This run uses the ASAP7 PDK with modified .lib files. The gates' delay, capacitance and power values were changed, so the results differ from those of the original ASAP7. The other PDK files (.lef, .gds, wire RC) are unchanged.

### src/rtl/lcd_pixel_pacer_pkg.sv
`default_nettype none
// ============================================================================
// Module   : lcd_pkg
// Purpose  : Shared types and screen geometry for the LCD pixel pacer slice.
//            Provides RGB888 pixel and FIFO entry types plus the pacer state
//            encoding used by lcd_pixel_pacer and lcd_pixel_fifo.
// Revision : 1.0 - initial release
// ============================================================================
package lcd_pkg;

    localparam int SCREEN_W  = 320;
    localparam int SCREEN_H  = 240;
    localparam int FRAME_PIX = SCREEN_W * SCREEN_H;
    // Output pixel counter width; 17 bits for the default 320x240 frame.
    localparam int OUT_CNT_W = $clog2(FRAME_PIX);

    typedef struct packed {
        logic [7:0] r;
        logic [7:0] g;
        logic [7:0] b;
    } rgb888_t;

    typedef struct packed {
        logic    sof;
        rgb888_t rgb;
    } pix_entry_t;

    typedef enum logic [1:0] {
        WAIT_INIT = 2'd0,
        WAIT_SOF  = 2'd1,
        STREAM    = 2'd2
    } pacer_state_e;

endpackage

`default_nettype wire

### src/rtl/lcd_pixel_fifo.sv
`default_nettype none
// ============================================================================
// Module   : lcd_pixel_fifo
// Purpose  : Synchronous first-word-fall-through FIFO of pix_entry_t.
//            The head entry is visible on o_head whenever o_empty is low.
//            i_flush empties the FIFO and overrides a same-cycle push/pop.
// Ports    : clk, rst       - clock, synchronous active-high reset
//            i_flush        - discard all entries
//            i_push, i_data - write request and entry (ignored when full)
//            i_pop          - consume head (ignored when empty)
//            o_head         - current head entry
//            o_full/o_empty - occupancy flags
// Revision : 1.0 - initial release
// ============================================================================
module lcd_pixel_fifo
    import lcd_pkg::*;
#(
    parameter int DEPTH = 16
) (
    input  logic       clk,
    input  logic       rst,
    input  logic       i_flush,
    input  logic       i_push,
    input  pix_entry_t i_data,
    input  logic       i_pop,
    output pix_entry_t o_head,
    output logic       o_full,
    output logic       o_empty
);

    localparam int c_addr_w = $clog2(DEPTH);

    pix_entry_t          r_mem [DEPTH];
    // One extra pointer bit distinguishes full from empty.
    logic [c_addr_w:0]   r_wr_ptr;
    logic [c_addr_w:0]   r_rd_ptr;
    logic                w_do_push;
    logic                w_do_pop;

    assign o_empty   = (r_wr_ptr == r_rd_ptr);
    assign o_full    = (r_wr_ptr[c_addr_w-1:0] == r_rd_ptr[c_addr_w-1:0]) &&
                       (r_wr_ptr[c_addr_w] != r_rd_ptr[c_addr_w]);
    assign w_do_push = i_push && !o_full;
    assign w_do_pop  = i_pop && !o_empty;
    assign o_head    = r_mem[r_rd_ptr[c_addr_w-1:0]];

    always_ff @(posedge clk) begin
        if (rst || i_flush) begin
            r_wr_ptr <= '0;
            r_rd_ptr <= '0;
        end else begin
            if (w_do_push) r_wr_ptr <= r_wr_ptr + 1'b1;
            if (w_do_pop)  r_rd_ptr <= r_rd_ptr + 1'b1;
        end
    end

    always_ff @(posedge clk) begin
        if (w_do_push) r_mem[r_wr_ptr[c_addr_w-1:0]] <= i_data;
    end

endmodule

`default_nettype wire

### src/rtl/lcd_pixel_pacer.sv
`default_nettype none
// ============================================================================
// Module   : lcd_pixel_pacer
// Purpose  : Buffers the PPU RGB888 stream and issues lcd_write strobes to the
//            ILI9341 byte driver no closer than PIX_PERIOD clocks apart, while
//            keeping the stream aligned to the driver's free-running x/y.
// Ports    : clk, rst             - 16 MHz clock, synchronous active-high reset
//            in_valid/in_ready    - pixel handshake
//            in_sof, in_r/g/b     - first-pixel-of-frame flag and colour
//            lcd_init             - driver initialized; low forces re-sync
//            lcd_write            - one-cycle pixel strobe
//            lcd_col_r/g/b        - pixel colour, held between strobes
//            ovf_err, frame_err   - sticky error flags
//            tpat_en              - test pattern enable (macro builds only)
// Options  : LCD_PACER_TESTPAT_EN - adds tpat_en and the colour bar generator
// Revision : 1.0 - initial release
// ============================================================================
module lcd_pixel_pacer #(
    parameter int FIFO_DEPTH = 16,
    parameter int PIX_PERIOD = 4,
    parameter int SCREEN_W   = lcd_pkg::SCREEN_W,
    parameter int SCREEN_H   = lcd_pkg::SCREEN_H
) (
    input  logic       clk,
    input  logic       rst,
    input  logic       in_valid,
    input  logic       in_sof,
    input  logic [7:0] in_r,
    input  logic [7:0] in_g,
    input  logic [7:0] in_b,
    output logic       in_ready,
    input  logic       lcd_init,
`ifdef LCD_PACER_TESTPAT_EN
    input  logic       tpat_en,
`endif
    output logic       lcd_write,
    output logic [7:0] lcd_col_r,
    output logic [7:0] lcd_col_g,
    output logic [7:0] lcd_col_b,
    output logic       ovf_err,
    output logic       frame_err
);
    import lcd_pkg::*;

    localparam int                   c_phase_w      = (PIX_PERIOD > 1) ? $clog2(PIX_PERIOD) : 1;
    localparam logic [c_phase_w-1:0] c_phase_reload = c_phase_w'(PIX_PERIOD - 1);
    localparam logic [OUT_CNT_W-1:0] c_frame_last   = OUT_CNT_W'(SCREEN_W * SCREEN_H - 1);

    pacer_state_e          r_state;
    logic [c_phase_w-1:0]  r_phase;
    logic [OUT_CNT_W-1:0]  r_out_cnt;
    logic                  r_write;
    rgb888_t               r_col;
    logic                  r_ovf;
    logic                  r_frame_err;

    pix_entry_t            w_push_data;
    pix_entry_t            w_head;
    logic                  w_push;
    logic                  w_pop;
    logic                  w_flush;
    logic                  w_full;
    logic                  w_empty;
    logic                  w_stream;
    logic                  w_tpat;
    logic                  w_slot;
    logic                  w_wr_evt;
    logic                  w_sof_late;
    logic [OUT_CNT_W-1:0]  w_cnt_next;
    rgb888_t               w_tpat_col;

    assign w_stream   = (r_state == STREAM);
    assign w_slot     = w_stream && lcd_init && (r_phase == '0);
    assign w_wr_evt   = w_slot && (w_tpat || !w_empty);
    // A sof entry arriving mid-frame stays at the head while black pixels pad
    // the frame out; it is only consumed once out_cnt is back at zero.
    assign w_sof_late = w_head.sof && (r_out_cnt != '0);
    assign w_pop      = w_wr_evt && !w_tpat && !w_sof_late;
    assign w_cnt_next = (r_out_cnt == c_frame_last) ? '0 : r_out_cnt + OUT_CNT_W'(1);

    assign in_ready    = !rst && (!w_stream || w_tpat || !w_full);
    assign w_push      = in_valid && in_ready && lcd_init &&
                         (((r_state == WAIT_SOF) && in_sof) || (w_stream && !w_tpat));
    // The test pattern drains the FIFO by holding it flushed.
    assign w_flush     = (r_state == WAIT_INIT) || !lcd_init || w_tpat;
    assign w_push_data = {in_sof, in_r, in_g, in_b};

    lcd_pixel_fifo #(
        .DEPTH (FIFO_DEPTH)
    ) u_fifo (
        .clk     (clk),
        .rst     (rst),
        .i_flush (w_flush),
        .i_push  (w_push),
        .i_data  (w_push_data),
        .i_pop   (w_pop),
        .o_head  (w_head),
        .o_full  (w_full),
        .o_empty (w_empty)
    );

`ifdef LCD_PACER_TESTPAT_EN
    // Bar position tracked incrementally so no divider is needed; it follows
    // out_cnt % SCREEN_W because the frame is a whole number of lines.
    localparam int c_bar_w = SCREEN_W / 8;
    localparam int c_x_w   = $clog2(SCREEN_W);
    localparam int c_bpx_w = (c_bar_w > 1) ? $clog2(c_bar_w) : 1;

    logic [c_x_w-1:0]   r_x;
    logic [c_bpx_w-1:0] r_bar_px;
    logic [2:0]         r_bar;

    assign w_tpat     = w_stream && tpat_en;
    // Bar order W,Y,C,G,M,R,B,K maps to r=~bar[1], g=~bar[2], b=~bar[0].
    assign w_tpat_col = {{8{~r_bar[1]}}, {8{~r_bar[2]}}, {8{~r_bar[0]}}};

    always_ff @(posedge clk) begin
        if (rst || !lcd_init) begin
            r_x      <= '0;
            r_bar_px <= '0;
            r_bar    <= '0;
        end else if (w_wr_evt) begin
            if (r_x == c_x_w'(SCREEN_W - 1)) begin
                r_x      <= '0;
                r_bar_px <= '0;
                r_bar    <= '0;
            end else begin
                r_x <= r_x + 1'b1;
                if (r_bar_px == c_bpx_w'(c_bar_w - 1)) begin
                    r_bar_px <= '0;
                    r_bar    <= r_bar + 1'b1;
                end else begin
                    r_bar_px <= r_bar_px + 1'b1;
                end
            end
        end
    end
`else
    assign w_tpat     = 1'b0;
    assign w_tpat_col = '0;
`endif

    always_ff @(posedge clk) begin
        if (rst) begin
            r_state     <= WAIT_INIT;
            r_phase     <= '0;
            r_out_cnt   <= '0;
            r_write     <= 1'b0;
            r_col       <= '0;
            r_ovf       <= 1'b0;
            r_frame_err <= 1'b0;
        end else begin
            r_write <= 1'b0;
            if (w_stream && in_valid && !in_ready) r_ovf <= 1'b1;

            if (!lcd_init) begin
                // Driver lost or re-initialising: restart alignment from scratch.
                r_state   <= WAIT_INIT;
                r_phase   <= '0;
                r_out_cnt <= '0;
            end else begin
                case (r_state)
                    WAIT_INIT: r_state <= WAIT_SOF;
                    WAIT_SOF:  if (in_valid && in_sof) r_state <= STREAM;
                    STREAM: begin
                        if (w_wr_evt) begin
                            r_write   <= 1'b1;
                            r_phase   <= c_phase_reload;
                            r_out_cnt <= w_cnt_next;
                            if (w_tpat) begin
                                r_col <= w_tpat_col;
                            end else if (w_sof_late) begin
                                r_col       <= '0;
                                r_frame_err <= 1'b1;
                            end else begin
                                r_col <= w_head.rgb;
                                if (!w_head.sof && (r_out_cnt == '0)) r_frame_err <= 1'b1;
                            end
                        end else if (r_phase != '0) begin
                            r_phase <= r_phase - 1'b1;
                        end
                    end
                    default: r_state <= WAIT_INIT;
                endcase
            end
        end
    end

    assign lcd_write = r_write;
    assign lcd_col_r = r_col.r;
    assign lcd_col_g = r_col.g;
    assign lcd_col_b = r_col.b;
    assign ovf_err   = r_ovf;
    assign frame_err = r_frame_err;

endmodule

`default_nettype wire
### config.mk
export PLATFORM = asap7
export DESIGN_NAME = lcd_pixel_pacer
export DESIGN_NICKNAME = d
export VERILOG_FILES = /design/src/rtl/lcd_pixel_pacer_pkg.sv /design/src/rtl/lcd_pixel_fifo.sv /design/src/rtl/lcd_pixel_pacer.sv
export SDC_FILE = /design/constraint.sdc
export NUM_CORES = 1
export LEC_CHECK = 0
export BUFFER_PORTS_ARGS = -buffer_cell BUFx3_ASAP7_75t_R
export CAP_MARGIN = 40
export CORE_MARGIN = 1
export CORE_UTILIZATION = 40
export CORNER = TC
export DETAILED_ROUTE_END_ITERATION = 10
export GPL_ROUTABILITY_DRIVEN = 0
export PLACE_DENSITY_LB_ADDON = 0.3
export SETUP_SLACK_MARGIN = 15.0
export SLEW_MARGIN = 20
export SYNTH_ARGS = -nofsm -noshare
export SYNTH_HDL_FRONTEND = slang
export SYNTH_SLANG_ARGS = --single-unit
export TC_NLDM_LIB_FILES = /design/modified/asap7sc7p5t_AO_RVT_TT_nldm_211120.lib /design/modified/asap7sc7p5t_INVBUF_RVT_TT_nldm_220122.lib /design/modified/asap7sc7p5t_OA_RVT_TT_nldm_211120.lib /design/modified/asap7sc7p5t_SIMPLE_RVT_TT_nldm_211120.lib /design/modified/asap7sc7p5t_SEQ_RVT_TT_nldm_220123.lib
### constraint.sdc
# times in ps, capacitances in fF
create_clock -name clk -period 345 [get_ports clk]
set_clock_uncertainty 10 [all_clocks]
set_input_delay 17.25 -clock clk [delete_from_list [all_inputs] [get_ports clk]]
set_output_delay 17.25 -clock clk [all_outputs]
set_load 5 [all_outputs]
### asap7_excerpts/config.mk
# Some lines of asap7/config.mk
# A value set with ?= is a default, which the design's own settings replace.
export DONT_USE_CELLS          = *x1p*_ASAP7* *xp*_ASAP7*
export DONT_USE_CELLS          += SDF* ICG*
export IO_PLACER_H             ?= M4
export IO_PLACER_V             ?= M5
export MIN_ROUTING_LAYER       ?= M2
export MIN_CLK_ROUTING_LAYER   ?= M4
export MAX_ROUTING_LAYER       ?= M7
### asap7_excerpts/tech.lef
# Some lines of asap7/lef/asap7_tech_1x_201209.lef
LAYER M2
  TYPE ROUTING ;
  DIRECTION HORIZONTAL ;
  WIDTH 0.018 ;
  PITCH 0.045 0.036 ;
END M2
LAYER M3
  TYPE ROUTING ;
  DIRECTION VERTICAL ;
  PITCH 0.036 ;
  WIDTH 0.018 ;
END M3
LAYER M4
  TYPE ROUTING ;
  DIRECTION HORIZONTAL ;
  PITCH 0.048 ;
  WIDTH 0.024 ;
END M4
LAYER M5
  TYPE ROUTING ;
  DIRECTION VERTICAL ;
  PITCH 0.048 ;
  WIDTH 0.024 ;
END M5
LAYER M6
  TYPE ROUTING ;
  DIRECTION HORIZONTAL ;
  PITCH 0.064 ;
  WIDTH 0.032 ;
END M6
LAYER M7
  TYPE ROUTING ;
  DIRECTION VERTICAL ;
  PITCH 0.064 ;
  WIDTH 0.032 ;
  TYPE ROUTING ;
  DIRECTION VERTICAL ;
END M7
# Some lines of asap7/lef/asap7sc7p5t_28_R_1x_220121a.lef
SITE asap7sc7p5t
  CLASS CORE ;
  SIZE 0.054 BY 0.270 ;
END asap7sc7p5t
### asap7_excerpts/setRC.tcl
# Some lines of asap7/setRC.tcl
# kohm/um and fF/um, for estimates until the routed wires are extracted.
set_layer_rc -layer M2 -resistance 4.62311E-02 -capacitance 1.84542E-01
set_layer_rc -layer M3 -resistance 3.63251E-02 -capacitance 1.53955E-01
set_layer_rc -layer M4 -resistance 2.03083E-02 -capacitance 1.89434E-01
set_layer_rc -layer M5 -resistance 1.93005E-02 -capacitance 1.71593E-01
set_layer_rc -layer M6 -resistance 1.18619E-02 -capacitance 1.76146E-01
set_layer_rc -layer M7 -resistance 1.25311E-02 -capacitance 1.47030E-01
set_wire_rc -signal -resistance 3.23151E-02 -capacitance 1.73323E-01
set_wire_rc -clock -resistance 5.13971E-02 -capacitance 1.44549E-01
### asap7_excerpts/modified/cells.lib
/* modified .lib: these are not the original PDK's values */
/* Excerpt of the modified library that the flow read. Cells: for some kinds of gate, the type with
   the most total area after synthesis (run 1). Some cells of the worst setup path after synthesis
   (run 1) are included. Some of that path's arcs have their delay table, with only the index points
   near the path's slews and loads. Of an arc's conditions, only those that set its delay on the
   path are kept. Further tables are examples, with their first few index points only. All files
   have the units and conditions of the first. Other cells, attributes and tables are omitted. */
/* /design/modified/asap7sc7p5t_AO_RVT_TT_nldm_211120.lib (modified) */
library (asap7sc7p5t_AO_RVT_TT_nldm_211120) {
  delay_model : table_lookup;
  capacitive_load_unit (1,ff);
  leakage_power_unit : "1pW";
  time_unit : "1ps";
  voltage_unit : "1V";
  input_threshold_pct_fall : 50;
  input_threshold_pct_rise : 50;
  nom_voltage : 0.7;
  output_threshold_pct_fall : 50;
  output_threshold_pct_rise : 50;
  slew_lower_threshold_pct_fall : 10;
  slew_lower_threshold_pct_rise : 10;
  slew_upper_threshold_pct_fall : 90;
  slew_upper_threshold_pct_rise : 90;
  lu_table_template (delay_template_7x7_x1) {
    variable_1 : input_net_transition;
    variable_2 : total_output_net_capacitance;
  }
  cell (AOI21x1_ASAP7_75t_R) {
    area : 0.11664;
    leakage_power () {
      value : 238.683;
    }
    pin (Y) {
      direction : output;
      function : "(!A1 * !B) + (!A2 * !B)";
      timing () {
        related_pin : "A1";
        timing_sense : negative_unate;
        timing_type : combinational;
        cell_rise (delay_template_7x7_x1) {
          index_1 ("5, 10");
          index_2 ("0.36, 0.72");
          values ( \
            "8.14175, 9.66436", \
            "9.38451, 10.8927" \
          );
        }
      }
    }
    pin (A1) {
      direction : input;
      capacitance : 1.24602;
    }
    pin (A2) {
      direction : input;
      capacitance : 1.07888;
    }
    pin (B) {
      direction : input;
      capacitance : 1.27049;
    }
  }
}
/* /design/modified/asap7sc7p5t_INVBUF_RVT_TT_nldm_220122.lib (modified) */
library (asap7sc7p5t_INVBUF_RVT_TT_nldm_211120) {
  lu_table_template (delay_template_7x7_x1) {
    variable_1 : input_net_transition;
    variable_2 : total_output_net_capacitance;
  }
  cell (BUFx12f_ASAP7_75t_R) {
    area : 0.26244;
    pin (Y) {
      direction : output;
      function : "A";
      timing () {
        related_pin : "A";
        timing_sense : positive_unate;
        timing_type : combinational;
        cell_fall (delay_template_7x7_x1) {
          index_1 ("5, 10, 20");
          index_2 ("5.76, 11.52, 23.04, 46.08");
          values ( \
            "14.3027, 16.38, 19.8451, 25.9898", \
            "15.9468, 18.0297, 21.5119, 27.6606", \
            "19.0278, 21.103, 24.5611, 30.7134" \
          );
        }
      }
    }
    pin (A) {
      direction : input;
      capacitance : 2.53031;
    }
  }
  cell (BUFx2_ASAP7_75t_R) {
    area : 0.0729;
    leakage_power () {
      value : 137.79;
    }
    pin (Y) {
      direction : output;
      function : "A";
    }
    pin (A) {
      direction : input;
      capacitance : 0.577021;
    }
  }
  cell (INVx1_ASAP7_75t_R) {
    area : 0.04374;
    leakage_power () {
      value : 84.412;
    }
    pin (Y) {
      direction : output;
      function : "!A";
      timing () {
        related_pin : "A";
        timing_sense : negative_unate;
        timing_type : combinational;
        cell_fall (delay_template_7x7_x1) {
          index_1 ("20, 40");
          index_2 ("0.72, 1.44, 2.88");
          values ( \
            "11.2178, 14.8455, 20.4259", \
            "14.7286, 19.7831, 27.2874" \
          );
        }
      }
    }
    pin (A) {
      direction : input;
      capacitance : 0.607529;
    }
  }
}
/* /design/modified/asap7sc7p5t_OA_RVT_TT_nldm_211120.lib (modified) */
library (asap7sc7p5t_OA_RVT_TT_nldm_211120) {
  lu_table_template (delay_template_7x7_x1) {
    variable_1 : input_net_transition;
    variable_2 : total_output_net_capacitance;
  }
  power_lut_template (power_template_7x7_x1) {
    variable_1 : input_transition_time;
    variable_2 : total_output_net_capacitance;
  }
  cell (OA21x2_ASAP7_75t_R) {
    area : 0.10206;
    leakage_power () {
      value : 170.709;
    }
    pin (Y) {
      direction : output;
      function : "(A1 * B) + (A2 * B)";
      internal_power () {
        related_pin : "B";
        when : "(!A1 * A2)";
        rise_power (power_template_7x7_x1) {
          index_1 ("5, 10, 20");
          index_2 ("1.44, 2.88, 5.76");
          values ( \
            "0.154469, 0.161933, 0.169507", \
            "0.151176, 0.158415, 0.166182", \
            "0.147454, 0.150806, 0.159242" \
          );
        }
      }
    }
    pin (A1) {
      direction : input;
      capacitance : 0.63234;
    }
    pin (A2) {
      direction : input;
      capacitance : 0.666776;
    }
    pin (B) {
      direction : input;
      capacitance : 0.652826;
    }
  }
  cell (OAI22x1_ASAP7_75t_R) {
    area : 0.1458;
    pin (Y) {
      direction : output;
      function : "(!A1 * !A2) + (!B1 * !B2)";
      timing () {
        related_pin : "B2";
        timing_sense : negative_unate;
        timing_type : combinational;
        when : "(A1 * A2 * !B1)";
        cell_rise (delay_template_7x7_x1) {
          index_1 ("10, 20, 40");
          index_2 ("0.72, 1.44");
          values ( \
            "16.222, 19.653", \
            "20.1231, 23.5795", \
            "26.1906, 30.6239" \
          );
        }
      }
    }
    pin (A1) {
      direction : input;
      capacitance : 1.22011;
    }
    pin (A2) {
      direction : input;
      capacitance : 1.37735;
    }
    pin (B1) {
      direction : input;
      capacitance : 1.11577;
    }
    pin (B2) {
      direction : input;
      capacitance : 1.27884;
    }
  }
}
/* /design/modified/asap7sc7p5t_SIMPLE_RVT_TT_nldm_211120.lib (modified) */
library (asap7sc7p5t_SIMPLE_RVT_TT_nldm_211120) {
  lu_table_template (delay_template_7x7_x1) {
    variable_1 : input_net_transition;
    variable_2 : total_output_net_capacitance;
  }
  power_lut_template (power_template_7x7_x1) {
    variable_1 : input_transition_time;
    variable_2 : total_output_net_capacitance;
  }
  cell (AND3x1_ASAP7_75t_R) {
    area : 0.08748;
    leakage_power () {
      value : 122.927;
    }
    pin (Y) {
      direction : output;
      function : "(A * B * C)";
      timing () {
        related_pin : "B";
        timing_sense : positive_unate;
        timing_type : combinational;
        cell_fall (delay_template_7x7_x1) {
          index_1 ("20, 40");
          index_2 ("0.72, 1.44");
          values ( \
            "13.0405, 14.8094", \
            "16.412, 18.246" \
          );
        }
      }
    }
    pin (A) {
      direction : input;
      capacitance : 0.613345;
    }
    pin (B) {
      direction : input;
      capacitance : 0.575136;
    }
    pin (C) {
      direction : input;
      capacitance : 0.574382;
    }
  }
  cell (NAND2x1_ASAP7_75t_R) {
    area : 0.08748;
    leakage_power () {
      value : 81.1996;
    }
    pin (Y) {
      direction : output;
      function : "(!A) + (!B)";
      timing () {
        related_pin : "A";
        timing_sense : negative_unate;
        timing_type : combinational;
        cell_rise (delay_template_7x7_x1) {
          index_1 ("5, 10");
          index_2 ("0.72, 1.44, 2.88");
          values ( \
            "8.82053, 11.3401, 16.2544", \
            "10.2786, 12.8809, 17.7788" \
          );
        }
      }
      internal_power () {
        related_pin : "B";
        rise_power (power_template_7x7_x1) {
          index_1 ("5, 10, 20");
          index_2 ("0.72, 1.44");
          values ( \
            "0.232674, 0.24193", \
            "0.22352, 0.230772", \
            "0.214465, 0.219983" \
          );
        }
      }
    }
    pin (A) {
      direction : input;
      capacitance : 1.00999;
    }
    pin (B) {
      direction : input;
      capacitance : 1.01014;
    }
  }
  cell (NOR2x1_ASAP7_75t_R) {
    area : 0.08748;
    leakage_power () {
      value : 72.2153;
    }
    pin (Y) {
      direction : output;
      function : "(!A * !B)";
      timing () {
        related_pin : "A";
        timing_sense : negative_unate;
        timing_type : combinational;
        cell_rise (delay_template_7x7_x1) {
          index_1 ("5, 10, 20");
          index_2 ("0.72, 1.44");
          values ( \
            "8.54645, 11.13", \
            "9.93105, 12.535", \
            "12.1294, 15.0269" \
          );
        }
      }
    }
    pin (A) {
      direction : input;
      capacitance : 1.00136;
    }
    pin (B) {
      direction : input;
      capacitance : 1.01718;
    }
  }
  cell (OR2x6_ASAP7_75t_R) {
    area : 0.17496;
    pin (Y) {
      direction : output;
      function : "(A) + (B)";
      timing () {
        related_pin : "A";
        timing_sense : positive_unate;
        timing_type : combinational;
        cell_fall (delay_template_7x7_x1) {
          index_1 ("5, 10, 20");
          index_2 ("2.88, 5.76, 11.52");
          values ( \
            "27.9092, 31.0634, 36.1289", \
            "29.6509, 32.8711, 37.8944", \
            "32.9399, 36.0911, 41.156" \
          );
        }
      }
    }
    pin (A) {
      direction : input;
      capacitance : 1.22011;
    }
    pin (B) {
      direction : input;
      capacitance : 1.2035;
    }
  }
  cell (OR3x1_ASAP7_75t_R) {
    area : 0.08748;
    leakage_power () {
      value : 171.889;
    }
    pin (Y) {
      direction : output;
      function : "(A) + (B) + (C)";
    }
    pin (A) {
      direction : input;
      capacitance : 0.709811;
    }
    pin (B) {
      direction : input;
      capacitance : 0.663674;
    }
    pin (C) {
      direction : input;
      capacitance : 0.664018;
    }
  }
  cell (XOR2x2_ASAP7_75t_R) {
    area : 0.16038;
    leakage_power () {
      value : 212.973;
    }
    pin (Y) {
      direction : output;
      function : "(A * !B) + (!A * B)";
      timing () {
        related_pin : "A";
        timing_sense : positive_unate;
        timing_type : combinational;
        when : "!B";
        cell_rise (delay_template_7x7_x1) {
          index_1 ("5, 10, 20");
          index_2 ("1.44, 2.88");
          values ( \
            "16.1261, 18.861", \
            "16.9706, 19.7037", \
            "18.5365, 21.2568" \
          );
        }
      }
    }
    pin (A) {
      direction : input;
      capacitance : 1.2155;
    }
    pin (B) {
      direction : input;
      capacitance : 1.28308;
    }
  }
}
/* /design/modified/asap7sc7p5t_SEQ_RVT_TT_nldm_220123.lib (modified) */
library (asap7sc7p5t_SEQ_RVT_TT_nldm_220123) {
  lu_table_template (delay_template_7x7) {
    variable_1 : input_net_transition;
    variable_2 : total_output_net_capacitance;
  }
  power_lut_template (passive_power_template_7x1) {
    variable_1 : input_transition_time;
  }
  cell (DFFHQNx1_ASAP7_75t_R) {
    area : 0.2916;
    leakage_power () {
      value : 434.203;
    }
    pin (QN) {
      direction : output;
      function : "IQN";
      timing () {
        related_pin : "CLK";
        timing_sense : non_unate;
        timing_type : rising_edge;
        cell_rise (delay_template_7x7) {
          index_1 ("5, 10");
          index_2 ("1.44, 2.88");
          values ( \
            "47.1002, 54.3224", \
            "48.6756, 55.8993" \
          );
        }
      }
    }
    pin (CLK) {
      direction : input;
      capacitance : 0.488978;
      internal_power () {
        when : "(!D * !QN)";
        fall_power (passive_power_template_7x1) {
          index_1 ("5, 10");
          values ( \
            "0.550884, 0.547589" \
          );
        }
      }
    }
    pin (D) {
      direction : input;
      capacitance : 0.575587;
    }
    ff (IQN,IQNN) {
      clocked_on : "CLK";
      next_state : "!D";
    }
  }
}
# results with the modified .lib
* Word level (Yosys, flattened, before mapping)
Memories as Yosys holds them, arrays and structs flattened. A register that Yosys moved wholly into a read port is not among the register bits. Index checks and enable logic that the tools add are counted.
Cells by class: shift operators 0, bitwise logic cells 2, add/subtract/negate cells 4, div/mod/pow operators 0, reduce and logical (&&, ||, !) cells 43, eq/ne operators 7, multiplexer cells 13, order comparisons 0, multiply operators 0
Operators with widths (count):
- 24-bit two-way mux | 1
- 17-bit by 1-bit adder with 17-bit output (second input constant) | 1
- 17-bit equality test (second input constant) | 1
- 1-bit logical AND | 17
- 17-bit zero test | 1
- 17-bit two-way mux | 1
- 17-bit nonzero test | 1
- 5-bit by 1-bit adder with 5-bit output (second input constant) | 2
- 1-bit zero test | 8
- 4-bit two-way mux | 2
- 2-bit two-way mux | 3
- 2-bit case mux with 3 select lines | 1
- 2-bit AND reduction | 3
- 2-bit nonzero test | 3
- 5-bit equality test | 1
- 1-bit two-way mux | 5
- 4-bit equality test | 1
- 2-bit zero test | 2
- 1-bit logical OR | 4
- 4-bit AND reduction | 1
- 3-bit AND reduction | 1
- 3-bit OR reduction | 1
- 2-bit by 1-bit equality test with 1-bit output (second input constant) | 1
- 2-bit equality test (second input constant) | 1
- other kinds (5) | 6
Storage, ports and cells: memory bits (writable) 400, logic and storage cells 81, register bits 58, memories 1, latch bits 0, memory bits (read-only) 0, input port bits 29, output and inout port bits 28
Memory list:
- u_fifo.r_mem | words 16, bits a word 25, rd ports 1, clocked after Yosys merged registers in 1, wr ports 1, RTL line lcd_pixel_fifo.sv:33 | pix_entry_t r_mem [DEPTH];

* Logic depth before layout (Yosys ltp)
Gate-level depths: netlist (run 1).
word-level depth 11, mapped depth 10, depth with buffers taken out 6

* Hierarchy
Synthesis (run 1) repeated with hierarchy kept, for this count alone.
Unflattened totals: cell total of the unflattened synthesis 2640, area total of the unflattened synthesis 315.949 µm²
By module, submodules not included:
- lcd_pixel_fifo | seq. area each 120.722 µm², area each 285.316 µm², times used 1, cells an instance 2403
- lcd_pixel_pacer | seq. area each 13.997 µm², area each 30.633 µm², times used 1, cells an instance 237

* Worst setup path after synthesis (run 1)
Ideal clock, no wire load.
kind register -> register, from register (tool-made name), to register r_col, in the netlist lcd_col_b[0], arrival 305.3 ps, period minus slack after synthesis 333.4 ps, required time 316.9 ps, cell stages (with the launch flop) 11, setup time 18.1 ps, setup slack 11.6 ps, path buffers 4, cell sequence DFFHQNx1 -> INVx1 -> BUFx6f -> OA211x2 -> OA33x2 -> AND3x1 -> BUFx6f -> OR2x6 -> BUFx12f -> BUFx12f -> OAI22x1
RTL lines:
- end signal: assignment | RTL line lcd_pixel_pacer.sv:171 | r_col <= w_tpat_col;
- end signal: assignment | RTL line lcd_pixel_pacer.sv:176 | r_col <= w_head.rgb;
- end: declaration | RTL line lcd_pixel_pacer.sv:53 | rgb888_t r_col;

* The excerpt's cells in the synthesized netlist (run 1)
Instances and area:
- DFFHQNx1 | count 462, total area 134.719 µm²
- NAND2x1 | count 616, total area 53.888 µm²
- OA21x2 | count 404, total area 41.232 µm²
- BUFx2 | count 178, total area 12.976 µm²
- INVx1 | count 243, total area 10.629 µm²
- OR3x1 | count 105, total area 9.185 µm²
- AND3x1 | count 59, total area 5.161 µm²
- OAI22x1 | count 25, total area 3.645 µm²
- NOR2x1 | count 26, total area 2.274 µm²
- XOR2x2 | count 12, total area 1.925 µm²
- AOI21x1 | count 8, total area 0.933 µm²
- BUFx12f | count 3, total area 0.787 µm²
- OR2x6 | count 1, total area 0.175 µm²
- types not in the excerpt (22) | count 317, total area 36.231 µm²
- total | count 2459, total area 313.762 µm²

* Slew, load and delay along the worst setup path after synthesis (run 1)
Ideal clock, no wire load.
Start of the path: kind register -> register, launch clock arrival 0.0 ps
Arcs:
- DFFHQNx1 | timing arc CLK to QN, edges rise to rise, slew at the input 0.0 ps, output load 2.53 fF, arc delay 51.0 ps
- INVx1 | timing arc A to Y, edges rise to fall, slew at the input 31.1 ps, output load 2.62 fF, arc delay 23.1 ps
- BUFx6f | timing arc A to Y, edges fall to fall, slew at the input 26.8 ps, output load 5.09 fF, arc delay 22.0 ps
- OA211x2 | timing arc B to Y, edges fall to fall, slew at the input 9.6 ps, output load 0.63 fF, arc delay 41.0 ps
- OA33x2 | timing arc B1 to Y, edges fall to fall, slew at the input 15.2 ps, output load 2.79 fF, arc delay 52.1 ps
- AND3x1 | timing arc B to Y, edges fall to fall, slew at the input 26.1 ps, output load 1.30 fF, arc delay 15.5 ps
- BUFx6f | timing arc A to Y, edges fall to fall, slew at the input 8.1 ps, output load 7.91 fF, arc delay 18.2 ps
- OR2x6 | timing arc A to Y, edges fall to fall, slew at the input 12.0 ps, output load 2.53 fF, arc delay 29.9 ps
- BUFx12f | timing arc A to Y, edges fall to fall, slew at the input 12.1 ps, output load 10.10 fF, arc delay 18.2 ps
- BUFx12f | timing arc A to Y, edges fall to fall, slew at the input 10.0 ps, output load 12.61 fF, arc delay 18.4 ps
- OAI22x1 | timing arc B2 to Y, edges fall to rise, slew at the input 11.4 ps, output load 0.58 fF, arc delay 16.1 ps
At the end point: arrival 305.3 ps, required time 316.9 ps, setup slack 11.6 ps

# results with the modified .lib
==> results of run 1 <==
-- power by group through the flow --
stage | Clock, uW | Sequential [uW] | Combinational (uW)
finish | 1280 | 1640 | 316
global route | 1320 | 1640 | 329
detailed placement | 0 | 1690 | 286
floorplan | 0 | 1680 | 249
global placement | 0 | 1690 | 284
CTS | 1280 | 1640 | 306
-- cells in the final DEF, fill, tap and decap left out, drive strengths merged, types with 2 or more instances in the layout --
cell type    n
BUF        382
XNOR2        8
OR4         23
OA21       404
AOI21        8
OR3        106
NAND2      617
OAI22       25
AND3        59
OAI21        9
AND4         5
INV        249
DFFHQN     462
AO21         2
AND2        14
OA33         2
OR2          6
CKINVDC      2
NOR3         2
OA211      205
OR5          8
XOR2        12
NOR2        26
-- cell type report --
class,count,area share [%]
Clock buffer,37,2.59
Clock inverter,8,0.348
Inverter,243,2.93
Multi-Input combinational cell,1547,43.3
Sequential cell,462,37.0
Tap cell,258,2.06
Timing Repair Buffer,345,11.8
-- what timing repair did --
item                       in CTS  in global routing
setup endpoints to repair      67                246
hold buffers                   85                  1
hold endpoints to repair      433                  1
setup buffers                   7                 45
gates resized for setup        13                194
pin swaps                      36                 85
cloned                          1                 34
-- registers in the layout, indices dropped and copies added (netlist names), 2 cells and up, named ones only --
signal	cells
r_phase	2
u_fifo.r_rd_ptr	5
u_fifo.r_mem	400
lcd_col_g	8
r_out_cnt	17
r_state	2
u_fifo.r_wr_ptr	5
lcd_col_b	8
lcd_col_r	8
-- critical path, stage by stage, from the launching register on --
cell and delay [ps]:
DFFHQNx3 73, BUFx12f 23, BUFx12f 18, BUFx12f 22, OA211x2 71, OR3x1 34
AND3x1 16, NOR2x1 17, OAI22x1 17
-- through the flow --
stage | power, uW | instance area, um^2
detailed placement | 1970 | 326
global placement | 1970 | 326
global route | 3300 | 365
finish | 3230 | 365
floorplan | 1930 | 314
CTS | 3230 | 344
-- kinds of logic (layout without fill, tap and decap cells) --
family | Yosys count | after routing | synth area share (%)
and+or+nand+nor | 868 | 868 | 24.6
AOI/OAI and AO/OA | 659 | 659 | 22.9
DFF | 462 | 462 | 42.9
buffers and inverters | 450 | 633 | 8.55
xor gates and xnor gates | 20 | 20 | 1.02
-- worst paths after layout --
kind	end	slack, ps
max	lcd_col_b[6]	-32
min	u_fifo.r_mem[8][24]	3
max reg2reg	lcd_col_b[6]	-32
min reg2reg	lcd_col_b[7]	42
-- metal layers --
layer / vias to the layer above / part of all wire [%] / wire (um) / global-route usage [%]
M7: - / 0 / 0 / 0
M6: 0 / 0 / 0 / 0
M5: 0 / 1.4 / 105 / 1.04
M4: 69 / 9.4 / 699 / 1.07
M3: 1215 / 48 / 3550 / 17.3
M2: 12500 / 42 / 3110 / 22.8
M1: 8424 / - / - / -
==> qor.csv, run 1 <==
stage;metric;value;unit
global_routing;GR Util All Layers;8.70;%
pwr;Peak VDD IR;4.88;mV
global_routing;vias in the first global route;18800;
yosys;most common cell in the netlist;NAND2x1;
yosys;fraction of registers with async set/reset;0;%
global_routing;first-pass GRT wire length;10200;um
routing;via-per-instance ratio;7.65;
timing;min Tclk post-route;377;ps
yosys;post-synth top area share;42.9;%
pwr;sw frac;23.7;%
pwr;Flop pwr share;50.8;%
cells_and_area;ANT cells;0;
yosys;share of the yosys chip area belonging to registers;42.9;%
hold_path;Hold Path Class;primary input to flip-flop;
yosys;largest area contributor in the netlist;DFFHQNx1;
floorplan;Die X;30.0;um
outcome;status;finished, violations left;
cells_and_area;share of layout cells above drive strength 1;43.7;%
timing;Final setup viols;18;
worst_setup_path;Crit Path Max Fanout;71;
clock_tree;CTS buffer count;25;
clock_tree;Worst-Skew Late Latency;90;ps
timing;TNS Setup;-132;ps
placed_design;pre-CTS WS;-20.7;ps
yosys;synth unique cells;35;
pwr;Switch Pwr;767;uW
routing;drt pass-1 iters;4;
yosys;top post-synthesis cells by count;616 x NAND2x1, 462 x DFFHQNx1, 404 x OA21x2;
worst_setup_path;CP startpoint kind;flip-flop;
cells_and_area;post-layout util;46.9;%
routing;DRC viols;0;
worst_setup_path;Crit path arrival time;442;ps
yosys;synth top area cells;DFFHQNx1 43%, NAND2x1 17%, OA21x2 13%;
routing;WL per Instance;2.57;um
cells_and_area;multi-input logic area;158;um^2
timing;Tcrit/Tclk final;109;%
clock_tree;Clk pin slew, worst setup/hold paths;24;ps
timing;RSZ-0062 raised after global routing;yes;
worst_setup_path;Required @ worst endpoint;410;ps
routing;WL final;7460;um
run;Max Cap Violations;0;
pwr;Cell Pwr Density;8870;mW/mm^2
timing;Worst-Margin Slew;183;ps
yosys;Mapped Area;314;um^2
cells_and_area;Reg area;135;um^2
yosys;gate count of the mapped netlist;2459;
timing;final-report max-slew violation count;0;
global_routing;largest net degree at the start of global routing;85;
placed_design;PortBufs;56;
yosys;Top FF cell, synth;DFFHQNx1;
yosys;Synthesis Warnings;1;
floorplan;cell row count;103;
floorplan;die area;900;um^2
routing;DR vias;22200;
hold_path;beginning of the worst hold path;in_sof;
clock_tree;CTS tree;built;
floorplan;Core ar.;778;um^2
timing;relative slew slack;42.7;%
pwr;Combinational Power Share;9.8;%
routing;starting DRC count in detailed routing;444;
routing;Routed Antenna Nets;0;
yosys;syn avg cell area;0.128;um^2
cells_and_area;final std cells w/o fill;2900;
clock_tree;clock tree buffer depth;3;
worst_setup_path;reg2reg path depth;8;
hold_path;hold-critical path depth;5;
timing;worst hold margin;3.09;ps
cells_and_area;fill cell count;3742;
worst_setup_path;CP Class;flip-flop to flip-flop;
timing;final hold viol count;0;
floorplan;Starting Density;40.3;%
yosys;post-synthesis register bit count;462;
clock_tree;Root Driver;BUFx8;
floorplan;Die Y;30.0;um
pwr;P_int;2470;uW
global_routing;grt ovf;0;
clock_tree;CTS Sinks;462;
placed_design;Cells after DPL;2684;
worst_setup_path;CP Capture Type;flip-flop;
timing;slack of the critical path;-32.0;ps
yosys;total nets after synthesis;2488;
outcome;failing checks;negative setup slack;
placed_design;Final HPWL DP;4030;um
clock_tree;htree depth;1;
pwr;clock share of power;39.4;%
cells_and_area;NumNets Final;2653;
floorplan;Boundary Pins;57;
timing;Fmax achieved;2650;MHz
pwr;leak pwr;0.524;uW
cells_and_area;Layout area overhead;16.2;%
Note: power is estimated with default switching activity, not from simulation.
==> run 2: changes to the inputs <==
--- a/config.mk
+++ b/config.mk
@@ -7,6 +7,8 @@
 export LEC_CHECK = 0
 export BUFFER_PORTS_ARGS = -buffer_cell BUFx3_ASAP7_75t_R
 export CAP_MARGIN = 40
+export CELL_PAD_IN_SITES_DETAIL_PLACEMENT = 1
+export CELL_PAD_IN_SITES_GLOBAL_PLACEMENT = 1
 export CORE_MARGIN = 1
 export CORE_UTILIZATION = 40
 export CORNER = TC
# results with the modified .lib
==> qor.csv, run 2 (synthesis gave the netlist of run 1 again) <==
stage;metric;value;unit
routing;WL per Instance;2.76;um
timing;worst hold margin;4.23;ps
timing;Final setup viols;8;
global_routing;largest net degree at the start of global routing;145;
clock_tree;clock tree buffer depth;3;
floorplan;Core ar.;778;um^2
cells_and_area;ANT cells;0;
worst_setup_path;Slowest cell on crit path;OA211x2;
placed_design;Final HPWL DP;4360;um
timing;Fmax achieved;2700;MHz
hold_path;Hold Path Class;primary input to flip-flop;
timing;slack of the critical path;-25.8;ps
cells_and_area;most frequent cells in the layout;500 x NAND2x1, 459 x DFFHQNx1, 404 x OA21x2;
pwr;Peak VDD IR;5.31;mV
clock_tree;CTS Sinks;462;
routing;WL final;8030;um
cells_and_area;Layout area overhead;16.6;%
clock_tree;Root Driver;BUFx8;
global_routing;grt ovf;0;
timing;RSZ-0062 raised after global routing;yes;
timing;min Tclk post-route;371;ps
worst_setup_path;Crit path arrival time;441;ps
cells_and_area;max FFs per register;400;
worst_setup_path;CP Capture Type;flip-flop;
timing;Tcrit/Tclk final;107;%
floorplan;Die X;30.0;um
timing;final-report max-slew violation count;0;
floorplan;Boundary Pins;57;
floorplan;Starting Density;40.3;%
timing;final hold viol count;0;
placed_design;PortBufs;56;
cells_and_area;post-layout util;47.0;%
worst_setup_path;CP Class;flip-flop to flip-flop;
pwr;Cell Pwr Density;9060;mW/mm^2
outcome;failing checks;negative setup slack;
global_routing;first-pass GRT wire length;11000;um
placed_design;Cells after DPL;2678;
routing;DR vias;22300;
worst_setup_path;crit-path max cell delay;76;ps
worst_setup_path;Required @ worst endpoint;415;ps
pwr;total power draw;3310;uW
routing;DRC viols;0;
clock_tree;htree depth;1;
floorplan;die area;900;um^2
cells_and_area;NumNets Final;2662;
cells_and_area;final std cells w/o fill;2909;
worst_setup_path;crit-path cells;BUFx6f, BUFx24, OA211x2, OR3x1, AND3x1, NOR2x1, OAI22x1;
run;Max Cap Violations;0;
cells_and_area;share of layout cells above drive strength 1;45.0;%
pwr;leak pwr;0.521;uW
routing;via-per-instance ratio;7.67;
timing;relative slew slack;36.1;%
routing;drt pass-1 iters;4;
cells_and_area;most common cell after layout, fill and taps aside;NAND2x1;
routing;Routed Antenna Nets;0;
clock_tree;CTS buffer count;25;
global_routing;vias in the first global route;20000;
clock_tree;Clk pin slew, worst setup/hold paths;17;ps
routing;starting DRC count in detailed routing;353;
global_routing;GR Util All Layers;9.43;%
clock_tree;Worst-Skew Late Latency;92;ps
outcome;status;finished, violations left;
floorplan;Die Y;30.0;um
worst_setup_path;Crit Path Max Fanout;144;
timing;Worst-Margin Slew;204;ps
clock_tree;CTS tree;built;
worst_setup_path;CP startpoint kind;flip-flop;
floorplan;cell row count;103;
run 2: cell count changes in the layout (fill, tap and decap cells not counted), sizes merged:
cell	change
INV	-1
CKINVDC	-1
AO211	+2
BUF	+9
run 2: metal layers:
metal / wire length, um / track usage [%]
M7: 0 / 0
M6: 0 / 0
M5: 74 / 1.02
M4: 606 / 1.17
M3: 4040 / 19.7
M2: 3310 / 23.7
run 2: through the flow:
step / setup slack, ps / setup TNS, ps / instance area (um^2)
floorplan: 14.5 / 0 / 314
global placement: 2.33 / 0 / 324
detailed placement: -6.10 / -19.3 / 324
CTS: 11.0 / 0 / 345
global route: -24.4 / -113 / 366
finish: -25.8 / -77.0 / 366
run 2: what timing repair did:
action | in CTS | in global routing
hold endpoints to repair | 434 | 2
endpoints found under the setup margin | 225 | 296
setup buffers | 10 | 48
pin swaps | 7 | 111
hold buffers | 90 | 2
cloned | 6 | 31
gates resized for setup | 22 | 254
run 2: area by class of cell:
class | instances | area, um^2
clock buffers | 39 | 10.5
clock inverters | 6 | 0.714
fillers | 4777 | 412
inverters | 243 | 10.7
multi-input cells | 1549 | 160
flip-flops and latches | 462 | 135
well taps | 258 | 7.52
repair buffers | 352 | 42.0
run 2: critical path: cells and delay by family (launching register included):
family / cells / cell delay, ps
AOI/OAI and AO/OA: 2 / 93
buffers and inverters: 2 / 58
DFF: 1 / 70
and+or+nand+nor: 3 / 62
run 2: final timing paths:
| kind | slack [ps] | end | from | cells past startpoint |
|---|---|---|---|---|
| worst max register to register | -26 | lcd_col_r[2] | flip-flop | 7 |
| worst max-delay path | -26 | lcd_col_r[2] | flip-flop | 7 |
| worst min register to register | 42 | lcd_col_r[6] | lcd_col_r[6] | 1 |
| worst min-delay path | 4 | r_phase[1] | lcd_init | 6 |
run 2: power breakdown:
part	switching [uW]	internal (uW)	total, uW
logic	126	198	325
registers	53.5	1590	1650
clock network	588	756	1340
==> run 3: changes to the inputs <==
--- a/config.mk
+++ b/config.mk
@@ -5,7 +5,7 @@
 export SDC_FILE = /design/constraint.sdc
 export NUM_CORES = 1
 export LEC_CHECK = 0
-export BUFFER_PORTS_ARGS = -buffer_cell BUFx3_ASAP7_75t_R
+export BUFFER_PORTS_ARGS = -buffer_cell BUFx2_ASAP7_75t_R
 export CAP_MARGIN = 40
 export CELL_PAD_IN_SITES_DETAIL_PLACEMENT = 1
 export CELL_PAD_IN_SITES_GLOBAL_PLACEMENT = 1
# results with the modified .lib
==> qor.csv, run 3 (synthesis gave the netlist of run 1 again) <==
stage;metric;value;unit
outcome;status;finished, violations left;
outcome;failing checks;negative setup slack;
worst_setup_path;Crit Path Max Fanout;72;
routing;DRC viols;0;
routing;via-per-instance ratio;7.69;
timing;worst hold margin;3.85;ps
worst_setup_path;CP Class;flip-flop to flip-flop;
timing;Worst-Margin Slew;241;ps
cells_and_area;multi-input logic area;162;um^2
clock_tree;Root Driver;BUFx8;
floorplan;Die Y;30.0;um
timing;slack of the critical path;-50.0;ps
clock_tree;Clk pin slew, worst setup/hold paths;16;ps
cells_and_area;ANT cells;0;
cells_and_area;Design Area, Final;368;um^2
timing;TNS Setup;-619;ps
global_routing;grt ovf;0;
cells_and_area;Reg area;135;um^2
clock_tree;htree depth;1;
clock_tree;CTS buffer count;25;
timing;Tcrit/Tclk final;114;%
timing;final hold viol count;0;
timing;min Tclk post-route;395;ps
cells_and_area;share of layout cells above drive strength 1;45.7;%
timing;Final setup viols;24;
cells_and_area;NumNets Final;2636;
floorplan;Starting Density;40.3;%
routing;WL per Instance;2.77;um
pwr;leak pwr;0.531;uW
cells_and_area;most common cell after layout, fill and taps aside;NAND2x1;
cells_and_area;Layout area overhead;17.4;%
global_routing;vias in the first global route;20000;
run;Max Cap Violations;0;
timing;relative slew slack;24.7;%
worst_setup_path;CP startpoint kind;flip-flop;
global_routing;GR Util All Layers;9.32;%
global_routing;first-pass GRT wire length;10900;um
clock_tree;CTS tree;built;
clock_tree;CTS Sinks;462;
routing;Routed Antenna Nets;0;
floorplan;die area;900;um^2
hold_path;Hold Path Class;primary input to flip-flop;
placed_design;Final HPWL DP;4160;um
pwr;Cell Pwr Density;8750;mW/mm^2
timing;final-report max-slew violation count;0;
routing;starting DRC count in detailed routing;388;
global_routing;largest net degree at the start of global routing;85;
cells_and_area;max FFs per register;400;
timing;RSZ-0062 raised after global routing;yes;
floorplan;Core ar.;778;um^2
floorplan;Die X;30.0;um
placed_design;PortBufs;56;
floorplan;Boundary Pins;57;
placed_design;Placed Area;322;um^2
placed_design;Cells after DPL;2669;
routing;DR vias;22200;
cells_and_area;fill cell count;4792;
worst_setup_path;Crit path arrival time;458;ps
cells_and_area;most frequent cells in the layout;465 x NAND2x1, 459 x DFFHQNx1, 404 x OA21x2;
worst_setup_path;Required @ worst endpoint;408;ps
clock_tree;Worst-Skew Late Latency;89;ps
pwr;Peak VDD IR;4.70;mV
cells_and_area;post-layout util;47.4;%
floorplan;cell row count;103;
timing;Fmax achieved;2530;MHz
clock_tree;clock tree buffer depth;3;
routing;WL final;7980;um
cells_and_area;final std cells w/o fill;2883;
worst_setup_path;CP Capture Type;flip-flop;
routing;drt pass-1 iters;4;
==> run 3: timing repair <==
item,4_1_cts,5_1_grt
gates cloned,6,33
gates resized for setup,33,317
pin swaps,74,73
endpoints found under the setup margin,122,330
endpoints found under the hold margin,417,0
setup buffers,10,47
hold buffers,74,0
==> run 3: final timing paths <==
check / slack [ps] / startpoint / to / depth (start not counted)
hold / removal: 4 / in_r[1] / u_fifo.r_mem[2][17] / 4
setup reg to reg: -50 / flip-flop / lcd_col_b[5] / 7
hold reg to reg: 42 / lcd_col_g[5] / lcd_col_g[5] / 1
setup / recovery: -50 / flip-flop / lcd_col_b[5] / 7
==> run 3: where the power goes <==
part	switching, uW	internal [uW]
sequential	50.4	1590
combinational	124	189
clock	575	693
total	749	2470
==> run 3: metrics by stage <==
stage | setup slack (ps) | total power, uW
3_3_place_gp | 1.19 | 1970
3_5_place_dp | -9.53 | 1970
4_1_cts | 7.27 | 3220
6_report | -50.0 | 3220
5_1_grt | -58.9 | 3290
2_1_floorplan | 14.5 | 1930
==> run 3: cell type report <==
class / instances / share of cell area [%]
Inverter: 243 / 2.91
Tap cell: 258 / 2.04
Timing Repair Buffer: 326 / 11.7
Multi-Input combinational cell: 1549 / 44.0
Clock buffer: 40 / 2.66
Sequential cell: 462 / 36.6
Clock inverter: 5 / 0.186
==> run 3: critical path: stages (launching register included) <==
cell and delay, ps:
DFFHQNx2 66, INVx3 18, BUFx6f 24, OA211x2 112, OR3x1 36, AND3x1 14
NOR2x1 14, OAI22x1 15
==> run 3: per-layer routing <==
layer  track usage, %  vias to the layer above  routed length (um)
M7                  0                        -                   0
M6                  0                        0                   0
M5              0.925                        0                 102
M4               1.06                       75                 566
M3               19.6                      938                3990
M2               23.4                    12800                3320
M1                  -                     8396                   -
